==> config.mk <==
export PLATFORM = asap7
export DESIGN_NAME = inst_queue_flat
export DESIGN_NICKNAME = d
export VERILOG_FILES = /design/src/rtl/inst_queue_if.sv /design/src/rtl/inst_queue.sv /design/src/flat_wrapper.sv
export SDC_FILE = /design/constraint.sdc
export NUM_CORES = 1
export LEC_CHECK = 0
export BUFFER_PORTS_ARGS = -buffer_cell BUFx4_ASAP7_75t_R
export CORE_AREA = 1 1 17.8 18
export CORNER = WC
export DETAILED_ROUTE_END_ITERATION = 8
export DIE_AREA = 0 0 18.8 19
export MAX_ROUTING_LAYER = M5
export PLACE_DENSITY = 0.7
export SKIP_CTS_REPAIR_TIMING = 1
export SLEW_MARGIN = 5
export SYNTH_ARGS = -nofsm -noshare
export SYNTH_HDL_FRONTEND = slang
export SYNTH_SLANG_ARGS = --single-unit
==> constraint.sdc <==
# times in ps, capacitances in fF
create_clock -name clk -period 750 [get_ports clk]
set_clock_uncertainty 5 [all_clocks]
set_input_delay 225 -clock clk [delete_from_list [all_inputs] [get_ports clk]]
set_output_delay 225 -clock clk [all_outputs]
set_load 5 [all_outputs]
==> src/rtl/inst_queue_if.sv <==
// Fetch/issue bundle for inst_queue: the master drives push/pop/select,
// the slave (the queue) returns the selected instruction, status and decoded fields.
interface inst_queue_if #(
  parameter int unsigned DEPTH = 4
) ();
  localparam int unsigned CntW = $clog2(DEPTH) + 1;

  logic            push;
  logic [31:0]     push_inst;
  logic            pop;
  logic            sel_inst;
  logic            issue_valid;
  logic [31:0]     issue_inst;
  logic            full;
  logic            empty;
  logic [CntW-1:0] count;
  logic [5:0]      opcode_head;
  logic [4:0]      rs_next_q;
  logic [4:0]      rt_next_q;
  logic [4:0]      rd1_q;
  logic [4:0]      rd2_q;
  logic [2:0]      read;
  logic            overflow_err;

  modport master (
    output push, push_inst, pop, sel_inst,
    input  issue_valid, issue_inst, full, empty, count, opcode_head,
           rs_next_q, rt_next_q, rd1_q, rd2_q, read, overflow_err
  );

  modport slave (
    input  push, push_inst, pop, sel_inst,
    output issue_valid, issue_inst, full, empty, count, opcode_head,
           rs_next_q, rt_next_q, rd1_q, rd2_q, read, overflow_err
  );
endinterface

==> src/rtl/inst_queue.sv <==
// Shift-organised instruction queue: entry0 is oldest, the scheduler may issue entry1
// ahead of entry0 (swap pop). Field outputs are zero-latency decodes of the head entries.
module inst_queue #(
  parameter int unsigned DEPTH = 4
) (
  input  logic         clk,
  input  logic         reset,
  inst_queue_if.slave  q
);
  localparam int unsigned CntW = $clog2(DEPTH) + 1;
  localparam logic [CntW-1:0] DepthC = CntW'(DEPTH);
  localparam logic [CntW-1:0] TwoC   = CntW'(2);

  logic [31:0]     entries_q [DEPTH];
  logic [31:0]     entries_d [DEPTH];
  logic [CntW-1:0] count_q, count_d;
  logic [2:0]      read_q, read_d;
  logic            overflow_q, overflow_d;

  logic            pop_ok, swap, push_ok;
  logic [CntW-1:0] wr_idx;
  logic [CntW-1:0] cnt_vis;
  logic            has0, has1;

  // R-type (opcode 0) writes rd, everything else writes rt.
  function automatic logic [4:0] dest_of(input logic [31:0] inst);
    return (inst[31:26] == 6'b000000) ? inst[15:11] : inst[20:16];
  endfunction

  always_comb begin
    pop_ok  = q.pop && (count_q != '0);
    swap    = pop_ok && q.sel_inst && (count_q >= TwoC);
    push_ok = q.push && ((count_q < DepthC) || pop_ok);
    wr_idx  = count_q - CntW'(pop_ok);

    entries_d = entries_q;
    if (pop_ok) begin
      // A swap pop keeps entry0 and closes the gap left by entry1.
      for (int i = 0; i < int'(DEPTH) - 1; i++) begin
        if (!swap || i >= 1) entries_d[i] = entries_q[i+1];
      end
      entries_d[DEPTH-1] = '0;
    end
    if (push_ok) begin
      for (int i = 0; i < int'(DEPTH); i++) begin
        if (CntW'(i) == wr_idx) entries_d[i] = q.push_inst;
      end
    end

    count_d    = count_q + CntW'(push_ok) - CntW'(pop_ok);
    read_d     = read_q + 3'(pop_ok);
    overflow_d = overflow_q | (q.push & ~push_ok);

    if (reset) begin
      entries_d  = '{default: '0};
      count_d    = '0;
      read_d     = '0;
      overflow_d = 1'b0;
    end
  end

  always_ff @(posedge clk) begin
    entries_q  <= entries_d;
    count_q    <= count_d;
    read_q     <= read_d;
    overflow_q <= overflow_d;
  end

  always_comb begin
    // Status and fields read as empty while reset is held.
    cnt_vis = reset ? '0 : count_q;
    has0    = (cnt_vis != '0);
    has1    = (cnt_vis >= TwoC);

    q.count        = cnt_vis;
    q.empty        = !has0;
    q.full         = (cnt_vis == DepthC);
    q.issue_valid  = has0;
    q.read         = read_q;
    q.overflow_err = overflow_q;

    q.issue_inst   = '0;
    if (has0) q.issue_inst = (q.sel_inst && has1) ? entries_q[1] : entries_q[0];

    q.opcode_head = has0 ? entries_q[0][31:26] : '0;
    q.rd1_q       = has0 ? dest_of(entries_q[0]) : '0;
    q.rs_next_q   = has1 ? entries_q[1][25:21] : '0;
    q.rt_next_q   = has1 ? entries_q[1][20:16] : '0;
    q.rd2_q       = has1 ? dest_of(entries_q[1]) : '0;
  end
endmodule

==> src/flat_wrapper.sv <==
// flat-port wrapper written by rule: the top's interface ports become plain ports
module inst_queue_flat 
#(
  parameter int unsigned DEPTH = 4
)
  (clk, reset, q_push, q_push_inst, q_pop, q_sel_inst, q_issue_valid, q_issue_inst, q_full, q_empty, q_count, q_opcode_head, q_rs_next_q, q_rt_next_q, q_rd1_q, q_rd2_q, q_read, q_overflow_err);
  inst_queue_if #(.DEPTH(DEPTH)) q_i ();
  input  logic clk;
  input  logic reset;
  input wire logic [$bits(q_i.push)-1:0] q_push;
  input wire logic [$bits(q_i.push_inst)-1:0] q_push_inst;
  input wire logic [$bits(q_i.pop)-1:0] q_pop;
  input wire logic [$bits(q_i.sel_inst)-1:0] q_sel_inst;
  output wire logic [$bits(q_i.issue_valid)-1:0] q_issue_valid;
  output wire logic [$bits(q_i.issue_inst)-1:0] q_issue_inst;
  output wire logic [$bits(q_i.full)-1:0] q_full;
  output wire logic [$bits(q_i.empty)-1:0] q_empty;
  output wire logic [$bits(q_i.count)-1:0] q_count;
  output wire logic [$bits(q_i.opcode_head)-1:0] q_opcode_head;
  output wire logic [$bits(q_i.rs_next_q)-1:0] q_rs_next_q;
  output wire logic [$bits(q_i.rt_next_q)-1:0] q_rt_next_q;
  output wire logic [$bits(q_i.rd1_q)-1:0] q_rd1_q;
  output wire logic [$bits(q_i.rd2_q)-1:0] q_rd2_q;
  output wire logic [$bits(q_i.read)-1:0] q_read;
  output wire logic [$bits(q_i.overflow_err)-1:0] q_overflow_err;
  assign q_i.push = q_push;
  assign q_i.push_inst = q_push_inst;
  assign q_i.pop = q_pop;
  assign q_i.sel_inst = q_sel_inst;
  assign q_issue_valid = q_i.issue_valid;
  assign q_issue_inst = q_i.issue_inst;
  assign q_full = q_i.full;
  assign q_empty = q_i.empty;
  assign q_count = q_i.count;
  assign q_opcode_head = q_i.opcode_head;
  assign q_rs_next_q = q_i.rs_next_q;
  assign q_rt_next_q = q_i.rt_next_q;
  assign q_rd1_q = q_i.rd1_q;
  assign q_rd2_q = q_i.rd2_q;
  assign q_read = q_i.read;
  assign q_overflow_err = q_i.overflow_err;
  inst_queue #(.DEPTH(DEPTH)) u_core (.clk(clk), .reset(reset), .q(q_i));
endmodule
==> results of run 1 <==
through the flow:
stage          std cells  cell area, µm²
3_5_place_dp        1080             125
5_1_grt             1114             132
3_3_place_gp        1080             125
6_report            1114             132
2_1_floorplan       1025             124
4_1_cts             1112             132
cell type report:
cell class	count	area share [%]
tap	124	2.74
multi-input combinational	604	49.2
clock inverter	8	0.586
timing repair buffer	138	10.6
inverter	81	2.75
clock buffer	24	4.28
sequential	135	29.9
cell families (layout without fill, tap and decap cells):
| family | count (synthesis) | in the layout |
|---|---|---|
| fa+ha+maj | 2 | 2 |
| xor+xnor | 3 | 3 |
| compound gates | 278 | 278 |
| flops | 135 | 135 |
| simple gates | 321 | 321 |
| buf+inv | 286 | 251 |
worst min-delay path by stage:
stage                     startpoint                     to  cells past startpoint
2_1_floorplan   u_core.entries_q[80]   u_core.entries_q[80]                      2
3_3_place_gp   u_core.q.overflow_err  u_core.q.overflow_err                      2
3_5_place_dp   u_core.q.overflow_err  u_core.q.overflow_err                      2
4_1_cts        u_core.q.overflow_err  u_core.q.overflow_err                      2
5_1_grt        u_core.q.overflow_err  u_core.q.overflow_err                      2
6_report       u_core.q.overflow_err  u_core.q.overflow_err                      2
where the power goes:
part           switching, mW  total [mW]  internal [mW]  leakage, nW
combinational          0.184       0.325          0.140         1400
clock                 0.0733       0.204          0.131          133
sequential            0.0346       0.278          0.243          355
total                  0.292       0.807          0.514         1890
worst max-delay path: stages:
cell	delay, ps
BUFx4	47
AOI21x1	31
AND2x4	45
BUFx6f	41
NAND2x1	16
OA211x2	53
BUFx4	49
Yosys cell counts (all sizes together):
cell type,instances
BUF,205
AO211,1
OA21,1
OA211,108
MAJ,1
NOR2,11
AND2,46
NAND3,1
NAND2,137
DFFHQN,135
AO21,35
AO32,64
OR4,1
OR3,72
AND4,4
XOR2,1
INV,81
AND3,49
AO31,32
XNOR2,2
FA,1
AO221,1
OAI21,35
AOI21,1
registers in the layout, indices dropped and copies added (netlist names):
signal	flops
u_core.q.overflow_err	1
u_core.entries_q	128
u_core.q.read	3
u_core.count_q	3
cell usage in the layout, fill, tap and decap left out, types with 3 or more instances in the layout:
master	n
AO32x1	64
NAND2x1	135
OA211x2	108
BUFx6f	9
BUFx2	16
BUFx4	105
AND3x2	3
BUFx10	18
AO21x1	35
BUFx3	8
INVx6	3
NOR2x1	10
AO31x2	32
AND3x1	45
INVx3	4
OAI21x1	35
AND4x1	4
OR3x1	72
BUFx24	4
DFFHQNx1	135
AND2x2	44
INVx1	78
routing by layer:
layer	routed length (µm)	global-route usage [%]
M2	1060	21.5
M3	1250	17.4
M4	291	2.90
M5	72	2.26
M6	0	-
M7	0	-
==> out/metrics.cfg, run 1 <==
[placement]
place_ws_ps = 5.95
hpwl_um = 1760
port-buffer-count = 104
gp_congestion = 0.574

[floorplanning]
dieWidth_um = 18.8
io_pins = 105
dieArea_um2 = 357
std_cell_rows = 62
die_h_um = 19
initial_utilization_pct = 44.4
core_area_um2 = 280

[global_routing]
grt_remaining_overflow = 0
grt_pass1_wl_um = 4120
grt_max_degree = 74
track_usage_pct = 11.7
grt_pass1_vias = 7921

[pwr]
powerDensity_nw_per_um2 = 6120
ir_drop_v = 0.00211
p_total_uw = 807
leakagePower_nw = 1890

[outcome]
status = finished, final reports clean

[sta]
rsz0062_at_grt = yes
fmaxAchievable_mhz = 1350
slew_violations = 0
setup_viol = 0
finalHoldViolations = 0
post-route-min-period_ps = 743
hold_ws_ps = 97.0
fin_setup_tns_ps = 0
tightestPinTransition_ps = 254
slew_headroom_pct = 20.8
min_period_over_period_pct = 99.1
setup_ws_ps = 6.70

[synth]
synthXorXnorAreaFrac_pct = 0.387
synth_fp_nets = 1063
synth-compound-area-share_pct = 28.4
synth_fa_ha_area_share_pct = 0.270
synth_area_um2 = 124
yosysTopAreaCellShare_pct = 31.7
ys_types = 34
synth-seq-cells = 135
synth_comb_area_leader = compound AO/OA/AOI/OAI gates
synth-seq-area-share_pct = 31.7
synth.avg_cell_area_um2 = 0.121
synthSimpleGateAreaFrac_pct = 23.1
synth_top_cell_by_area = DFFHQNx1
ys_warn_count = 1
synth_area_leaders = DFFHQNx1 32%, OA211x2 10%, NAND2x1 9.5%
syn_inst = 1025

[critical_path]
cp.required_ps = 520
cp.arrival_ps = 513
reg2reg_depth = 6
path_max_fanout = 19
crit_type = in -> out
timing.rr.start = u_core.count_q[2]
cp-start-kind = input pin
cp-startpoint = reset
cp-end-kind = primary output
reg2reg_to = u_core.q.read[2]
reg2reg_slack_ps = 208
crit_end = q_issue_inst[12]

[finish]
fill_cells = 1388
diodes = 0
syn_to_final_growth_pct = 6.00
nets = 1015
register_area_um2 = 39.4
multi_input_area_um2 = 64.9
final_util_pct = 47.0
drive_gt1_share_pct = 37.7

[clock_tree]
clk_pin_slew_worst_paths_ps = 24
cts.sink_count = 135
tritoncts = done
cts_inserted_buffers = 17
h-tree-depth = 4
root_buffer = BUFx4
cts_max_path_buffers = 2
insertion_delay_ps = 128

[run]
max_cap_violations = 0

[route]
drt-initial-drc-count = 256
ant_nets = 0
avgRoutedWirePerCell_um = 2.40
drc_errors = 0
viasPerCell = 7.92
wl_um = 2670
firstDrtPassIters = 4
num_vias = 8826

[hold_path]
hp-class = reg -> reg

(Power assumes the default switching activity.)
==> inputs of run 2 (changes only) <==
--- a/config.mk
+++ b/config.mk
@@ -12,5 +12,5 @@
 export DIE_AREA = 0 0 18.8 19
 export MAX_ROUTING_LAYER = M5
-export PLACE_DENSITY = 0.7
+export PLACE_DENSITY = 0.72
 export SKIP_CTS_REPAIR_TIMING = 1
 export SLEW_MARGIN = 5
==> constraint.sdc (replaced) <==
# times in ps, capacitances in fF
create_clock -name clk -period 630 [get_ports clk]
set_clock_uncertainty 5 [all_clocks]
set_input_delay 189 -clock clk [delete_from_list [all_inputs] [get_ports clk]]
set_output_delay 189 -clock clk [all_outputs]
set_load 2 [all_outputs]
==> run 2 against run 1 <==
  * The flow now finishes with violations (setup timing)
  * Core utilization is 1.8 points higher
  * Clock power hardly changed
  * Global-route usage is 0.89 points higher
==> out/metrics.cfg, run 2 (synthesized netlist as in run 1, its figures left out) <==
[outcome]
status = finished with violations
violations = setup timing

[floorplanning]
io_pins = 105  ; unchanged
core_area_um2 = 280  ; unchanged
std_cell_rows = 62  ; unchanged
initial_utilization_pct = 44.4  ; unchanged
dieArea_um2 = 357  ; unchanged
die_h_um = 19  ; unchanged
dieWidth_um = 18.8  ; unchanged

[global_routing]
grt_util_m4_pct = 2.52  ; -0.38 points
gr-usage-m3_pct = 18.7  ; +1.3 points
grt_max_degree = 66  ; -11%
use_m2_pct = 23.6  ; +2.1 points
grt_remaining_overflow = 0  ; unchanged
grt_pass1_vias = 8130  ; +2.6%
busiest_layer = M2
grt_pass1_wl_um = 4380  ; +6.2%
track_usage_pct = 12.6  ; +0.89 points

[sta]
finalHoldViolations = 0  ; unchanged
slew_headroom_pct = 26.1  ; +5.4 points
setup_viol = 46  ; +46
setup_ws_ps = -45.3  ; -52.0 ps
rsz0062_at_grt = yes
slew_violations = 0  ; unchanged
fmaxAchievable_mhz = 1480
min_period_over_period_pct = 107
post-route-min-period_ps = 675
tightestPinTransition_ps = 236  ; -17.2 ps

[route]
avgRoutedWirePerCell_um = 2.55  ; +6.3%
m3_length_um = 1410  ; +13%
firstDrtPassIters = 4  ; unchanged
num_vias = 9276  ; +5.1%
drc_errors = 0  ; unchanged
viasPerCell = 8.08  ; +2.0%
wl_m4_um = 355  ; +22%
ant_nets = 0  ; unchanged
drt-initial-drc-count = 254  ; -0.78%
wl_um = 2930  ; +9.5%
drt-m2-wl_um = 1080  ; +2.2%

[critical_path]
crit_type = reg -> out
max_stage_delay_ps = 107  ; +54 ps
path_max_fanout = 6  ; -13
reg2reg_slack_ps = 105  ; -103 ps
crit_chain = BUFx2 > AO21x2 > OR3x1 > OA211x2 > BUFx4
reg2reg_depth = 9  ; +3
timing.rr.start = u_core.count_q[1]
cp-end-kind = primary output
cp-start-kind = flip-flop
reg2reg_to = u_core.entries_q[6]
cp.required_ps = 436  ; -84 ps
cp.arrival_ps = 481  ; -32 ps
crit_path_top_delay_cell = DFFHQNx1

[clock_tree]
h-tree-depth = 4  ; unchanged
insertion_delay_ps = 125  ; -3 ps
cts.sink_count = 135  ; unchanged
cts_inserted_buffers = 17  ; unchanged
tritoncts = done
root_buffer = BUFx4
cts_max_path_buffers = 2  ; unchanged
clk_pin_slew_worst_paths_ps = 22  ; about the same

[placement]
place_area_um2 = 127  ; +1.4%
gp_congestion = 0.616  ; +7.3%
port-buffer-count = 104  ; unchanged
dp_cells = 1103  ; +2.1%
hpwl_um = 1850  ; +5.6%
place_ws_ps = -34.4  ; -40.3 ps

[pwr]
ir_drop_v = 0.00241  ; +14%
p_total_uw = 947  ; +17%
powerDensity_nw_per_um2 = 6920  ; +13%
leakagePower_nw = 2070  ; +9.6%

[hold_path]
hp-class = reg -> reg
min_from = u_core.q.overflow_err
holdPathEnd = u_core.q.overflow_err
hold_depth = 2  ; unchanged

[finish]
largest_reg_flops = 128  ; unchanged
drive_gt1_share_pct = 40.2  ; +2.6 points
final_cell_mix = 135 x NAND2x1, 135 x DFFHQNx1, 108 x OA211x2, 77 x INVx1, 72 x OR3x1
diodes = 0  ; unchanged
final_cells = 1148  ; +3.1%
nets = 1050  ; +3.4%
syn_to_final_growth_pct = 10.1
finalInstanceArea_um2 = 137  ; +3.9%
top_register = u_core.entries_q

[run]
max_cap_violations = 0  ; unchanged

run 2: cell type report:
class / count / area (µm²)
clock buffer: 24 / 4.49
timing repair buffer: 172 / 19.3
multi-input combinational: 605 / 65.6
clock inverter: 7 / 0.875
fill: 1357 / 143
sequential: 135 / 39.4
inverter: 81 / 3.66
tap: 124 / 3.62
run 2: worst max-delay path: cells and delay by family (launching register included):
kind	cells	cell delay, ps
AO/OA/AOI/OAI	2	108
flip-flops	1	107
buffers and inverters	2	91
AND/OR/NAND/NOR	1	49
run 2: how the worst max path moves through the flow:
stage	startpoint	endpoint	slack [ps]	cells past startpoint
2_1_floorplan	reset	q_issue_inst[16]	4	6
3_3_place_gp	reset	q_issue_inst[19]	-33	6
3_5_place_dp	reset	q_issue_inst[17]	-34	6
4_1_cts	u_core.entries_q[93]	q_rd2_q[2]	-77	5
5_1_grt	u_core.count_q[1]	q_issue_inst[18]	-58	5
6_report	u_core.count_q[1]	q_issue_inst[17]	-45	5
run 2: layer usage:
metal / part of all wire (%) / up-vias
M7: 0 / -
M1: - / 3455
M3: 48 / 733
M2: 37 / 5014
M5: 2.7 / 0
M6: 0 / 0
M4: 12 / 74
run 2: metrics by stage:
step	utilization, %	hold WS, ps	setup TNS, ps
finish	48.9	97.0	-1229
global route	48.9	99.8	-1982
CTS	47.2	98.2	-2273
detailed placement	45.3	97.0	-987
global placement	45.3	97.6	-885
floorplan	-	106	0
run 2: power by group:
group / leakage [nW] / internal [mW] / switching (mW)
Combinational: 1610 / 0.194 / 0.218
Sequential: 355 / 0.289 / 0.0415
Clock: 102 / 0.119 / 0.0835
==> inputs of run 3 (changes only) <==
- PLACE_DENSITY: 0.72 -> 0.67
==> run 3 against run 2 <==
  * The flow still finishes with violations (setup timing)
  * Register-to-register slack is essentially flat
  * Clock power grew 27%
  * Largest power group unchanged
  * Clock-buffer cell count grew 2
  * Sequential power is essentially flat
  * Critical endpoint is now q_issue_inst[26]
  * Total power grew 5.1%
  * Combinational power shrank 2%
==> out/metrics.cfg, run 3 (synthesized netlist as in run 1, its figures left out) <==
[pwr]
p_sw_share_pct = 34.4  ; -1.7 points
p_comb_share_pct = 40.9  ; -2.8 points
p_total_uw = 995  ; +5.1%
powerDensity_nw_per_um2 = 7210  ; +4.2%
leakagePower_nw = 2090  ; +0.90%
ir_drop_v = 0.00248  ; +2.7%
seq_power_share_pct = 33.1  ; -1.9 points
power.internal_uw = 651  ; +8.0%
p_sw_uw = 343  ; about the same
power_frac_clock_pct = 25.9  ; +4.5 points

[global_routing]
grt_util_m4_pct = 2.20  ; -0.32 points
grt_pass1_vias = 7895  ; -2.9%
gr-usage-m3_pct = 18.4  ; -0.30 points
track_usage_pct = 12.3  ; -0.37 points
grt_max_degree = 49  ; -26%
use_m2_pct = 23.1  ; -0.53 points
grt_pass1_wl_um = 4250  ; -2.9%
busiest_layer = M2
grt_remaining_overflow = 0  ; unchanged

[sta]
post-route-min-period_ps = 665  ; -10.5 ps
rsz0062_at_grt = yes
finalHoldViolations = 0  ; unchanged
slew_headroom_pct = 35.3  ; +9.2 points
setup_viol = 42  ; -8.7%
setup_ws_ps = -34.8  ; +10.5 ps
fmaxAchievable_mhz = 1500  ; +1.6%
min_period_over_period_pct = 106  ; -1.7 points
slew_violations = 0  ; unchanged
hold_ws_ps = 98.4  ; +1.43 ps
tightestPinTransition_ps = 207  ; -29.5 ps

[route]
ant_nets = 0  ; unchanged
num_vias = 8927  ; -3.8%
drc_errors = 0  ; unchanged
drt-initial-drc-count = 276  ; +8.7%
firstDrtPassIters = 4  ; unchanged
viasPerCell = 7.77  ; -3.8%
wl_um = 2800  ; -4.4%
avgRoutedWirePerCell_um = 2.44  ; -4.5%

[hold_path]
hp-class = reg -> reg
hold_depth = 2  ; unchanged
min_from = u_core.q.overflow_err
holdPathEnd = u_core.q.overflow_err

[clock_tree]
root_buffer = BUFx4
cts_inserted_buffers = 17  ; unchanged
cts.sink_count = 135  ; unchanged
cts_max_path_buffers = 2  ; unchanged
insertion_delay_ps = 127  ; about the same
tritoncts = done
clk_pin_slew_worst_paths_ps = 23  ; about the same
h-tree-depth = 4  ; unchanged

[floorplanning]
die_h_um = 19  ; unchanged
std_cell_rows = 62  ; unchanged
dieWidth_um = 18.8  ; unchanged
initial_utilization_pct = 44.4  ; unchanged
io_pins = 105  ; unchanged
core_area_um2 = 280  ; unchanged
dieArea_um2 = 357  ; unchanged

[run]
max_cap_violations = 0  ; unchanged

[critical_path]
path_delay_family = flip-flops
reg2reg_depth = 6  ; -3
path_max_fanout = 6  ; unchanged
crit_chain = AOI21x1 > AND2x6 > BUFx3 > NAND2x1 > OA211x2 > BUFx4
timing.rr.start = u_core.count_q[0]
crit_type = reg -> out
cp.arrival_ps = 471  ; -11 ps
cp-start-kind = flip-flop
cp_num_buf_inv = 2  ; unchanged
max_stage_delay_ps = 108  ; about the same
cp.required_ps = 436  ; about the same
crit_path_top_delay_cell = DFFHQNx2
reg2reg_slack_ps = 104  ; about the same
reg2reg_to = u_core.entries_q[107]
cp-end-kind = primary output

[placement]
hpwl_um = 1840  ; -0.69%
place_ws_ps = -27.6  ; +6.75 ps
port-buffer-count = 104  ; unchanged
gp_congestion = 0.596  ; -3.3%
dp_cells = 1103  ; unchanged
place_area_um2 = 127  ; +0.16%

[finish]
top_register = u_core.entries_q
layout_commonest_cell = NAND2x1
finalInstanceArea_um2 = 138  ; +0.81%
diodes = 0  ; unchanged
largest_reg_flops = 128  ; unchanged
final_cells = 1149  ; +0.087%
nets = 1050  ; unchanged
drive_gt1_share_pct = 40.2  ; about the same
syn_to_final_growth_pct = 11.0
final_cell_mix = 135 x NAND2x1, 134 x DFFHQNx1, 108 x OA211x2, 77 x INVx1, 72 x OR3x1

[outcome]
status = finished with violations
violations = setup timing

## run 3: changes by cell type in the layout (fill, tap and decap cells not counted), moves of 2 or more
cell and change:
INVx6 +2, AND3x4 -3, BUFx6f -6, BUFx10 -2, AND3x2 +2, BUFx24 +5
BUFx3 +3, INVx5 -2, BUFx4 +2
## run 3: area by class of cell
type / instances / area (µm²)
Clock buffer: 26 / 6.20
Clock inverter: 6 / 0.831
Fill cell: 1374 / 142
Inverter: 81 / 3.66
Multi-Input combinational cell: 605 / 65.3
Sequential cell: 135 / 39.4
Tap cell: 124 / 3.62
Timing Repair Buffer: 172 / 19.1
## run 3: worst max-delay path by stage
stage	start	cells after the start	slack (ps)	end
2_1_floorplan	reset	6	4	q_issue_inst[16]
3_3_place_gp	reset	7	-24	q_issue_inst[24]
3_5_place_dp	reset	7	-28	q_issue_inst[23]
4_1_cts	u_core.entries_q[92]	5	-84	q_rd2_q[1]
5_1_grt	u_core.count_q[1]	6	-50	q_issue_inst[21]
6_report	u_core.count_q[1]	6	-35	q_issue_inst[26]
## run 3: power by group through the flow
stage               clock network (mW)  registers [mW]  logic, mW
floorplan                            0           0.333      0.365
global placement                     0           0.338      0.374
detailed placement                   0           0.338      0.375
CTS                              0.259           0.331      0.377
global route                     0.266           0.333      0.427
finish                           0.258           0.330      0.407
## run 3: stage by stage
stage                     TNS, ps  util (%)
after floorplan                 0         -
after global placement       -773      45.4
after detailed placement     -863      45.4
after CTS                   -3604      47.9
after global routing        -1580      49.3
final                        -836      49.3
## run 3: worst min-delay path, cell delays in order (launching register included)
cell and delay (ps):
DFFHQNx1 71, INVx1 17, OA21x2 36
## run 3: layer usage
metal  vias to the layer above  wire length [µm]
M1                        3455                 -
M2                        4823              1110
M3                         582              1340
M4                          67               284
M5                           0                63
M6                           0                 0
M7                           -                 0
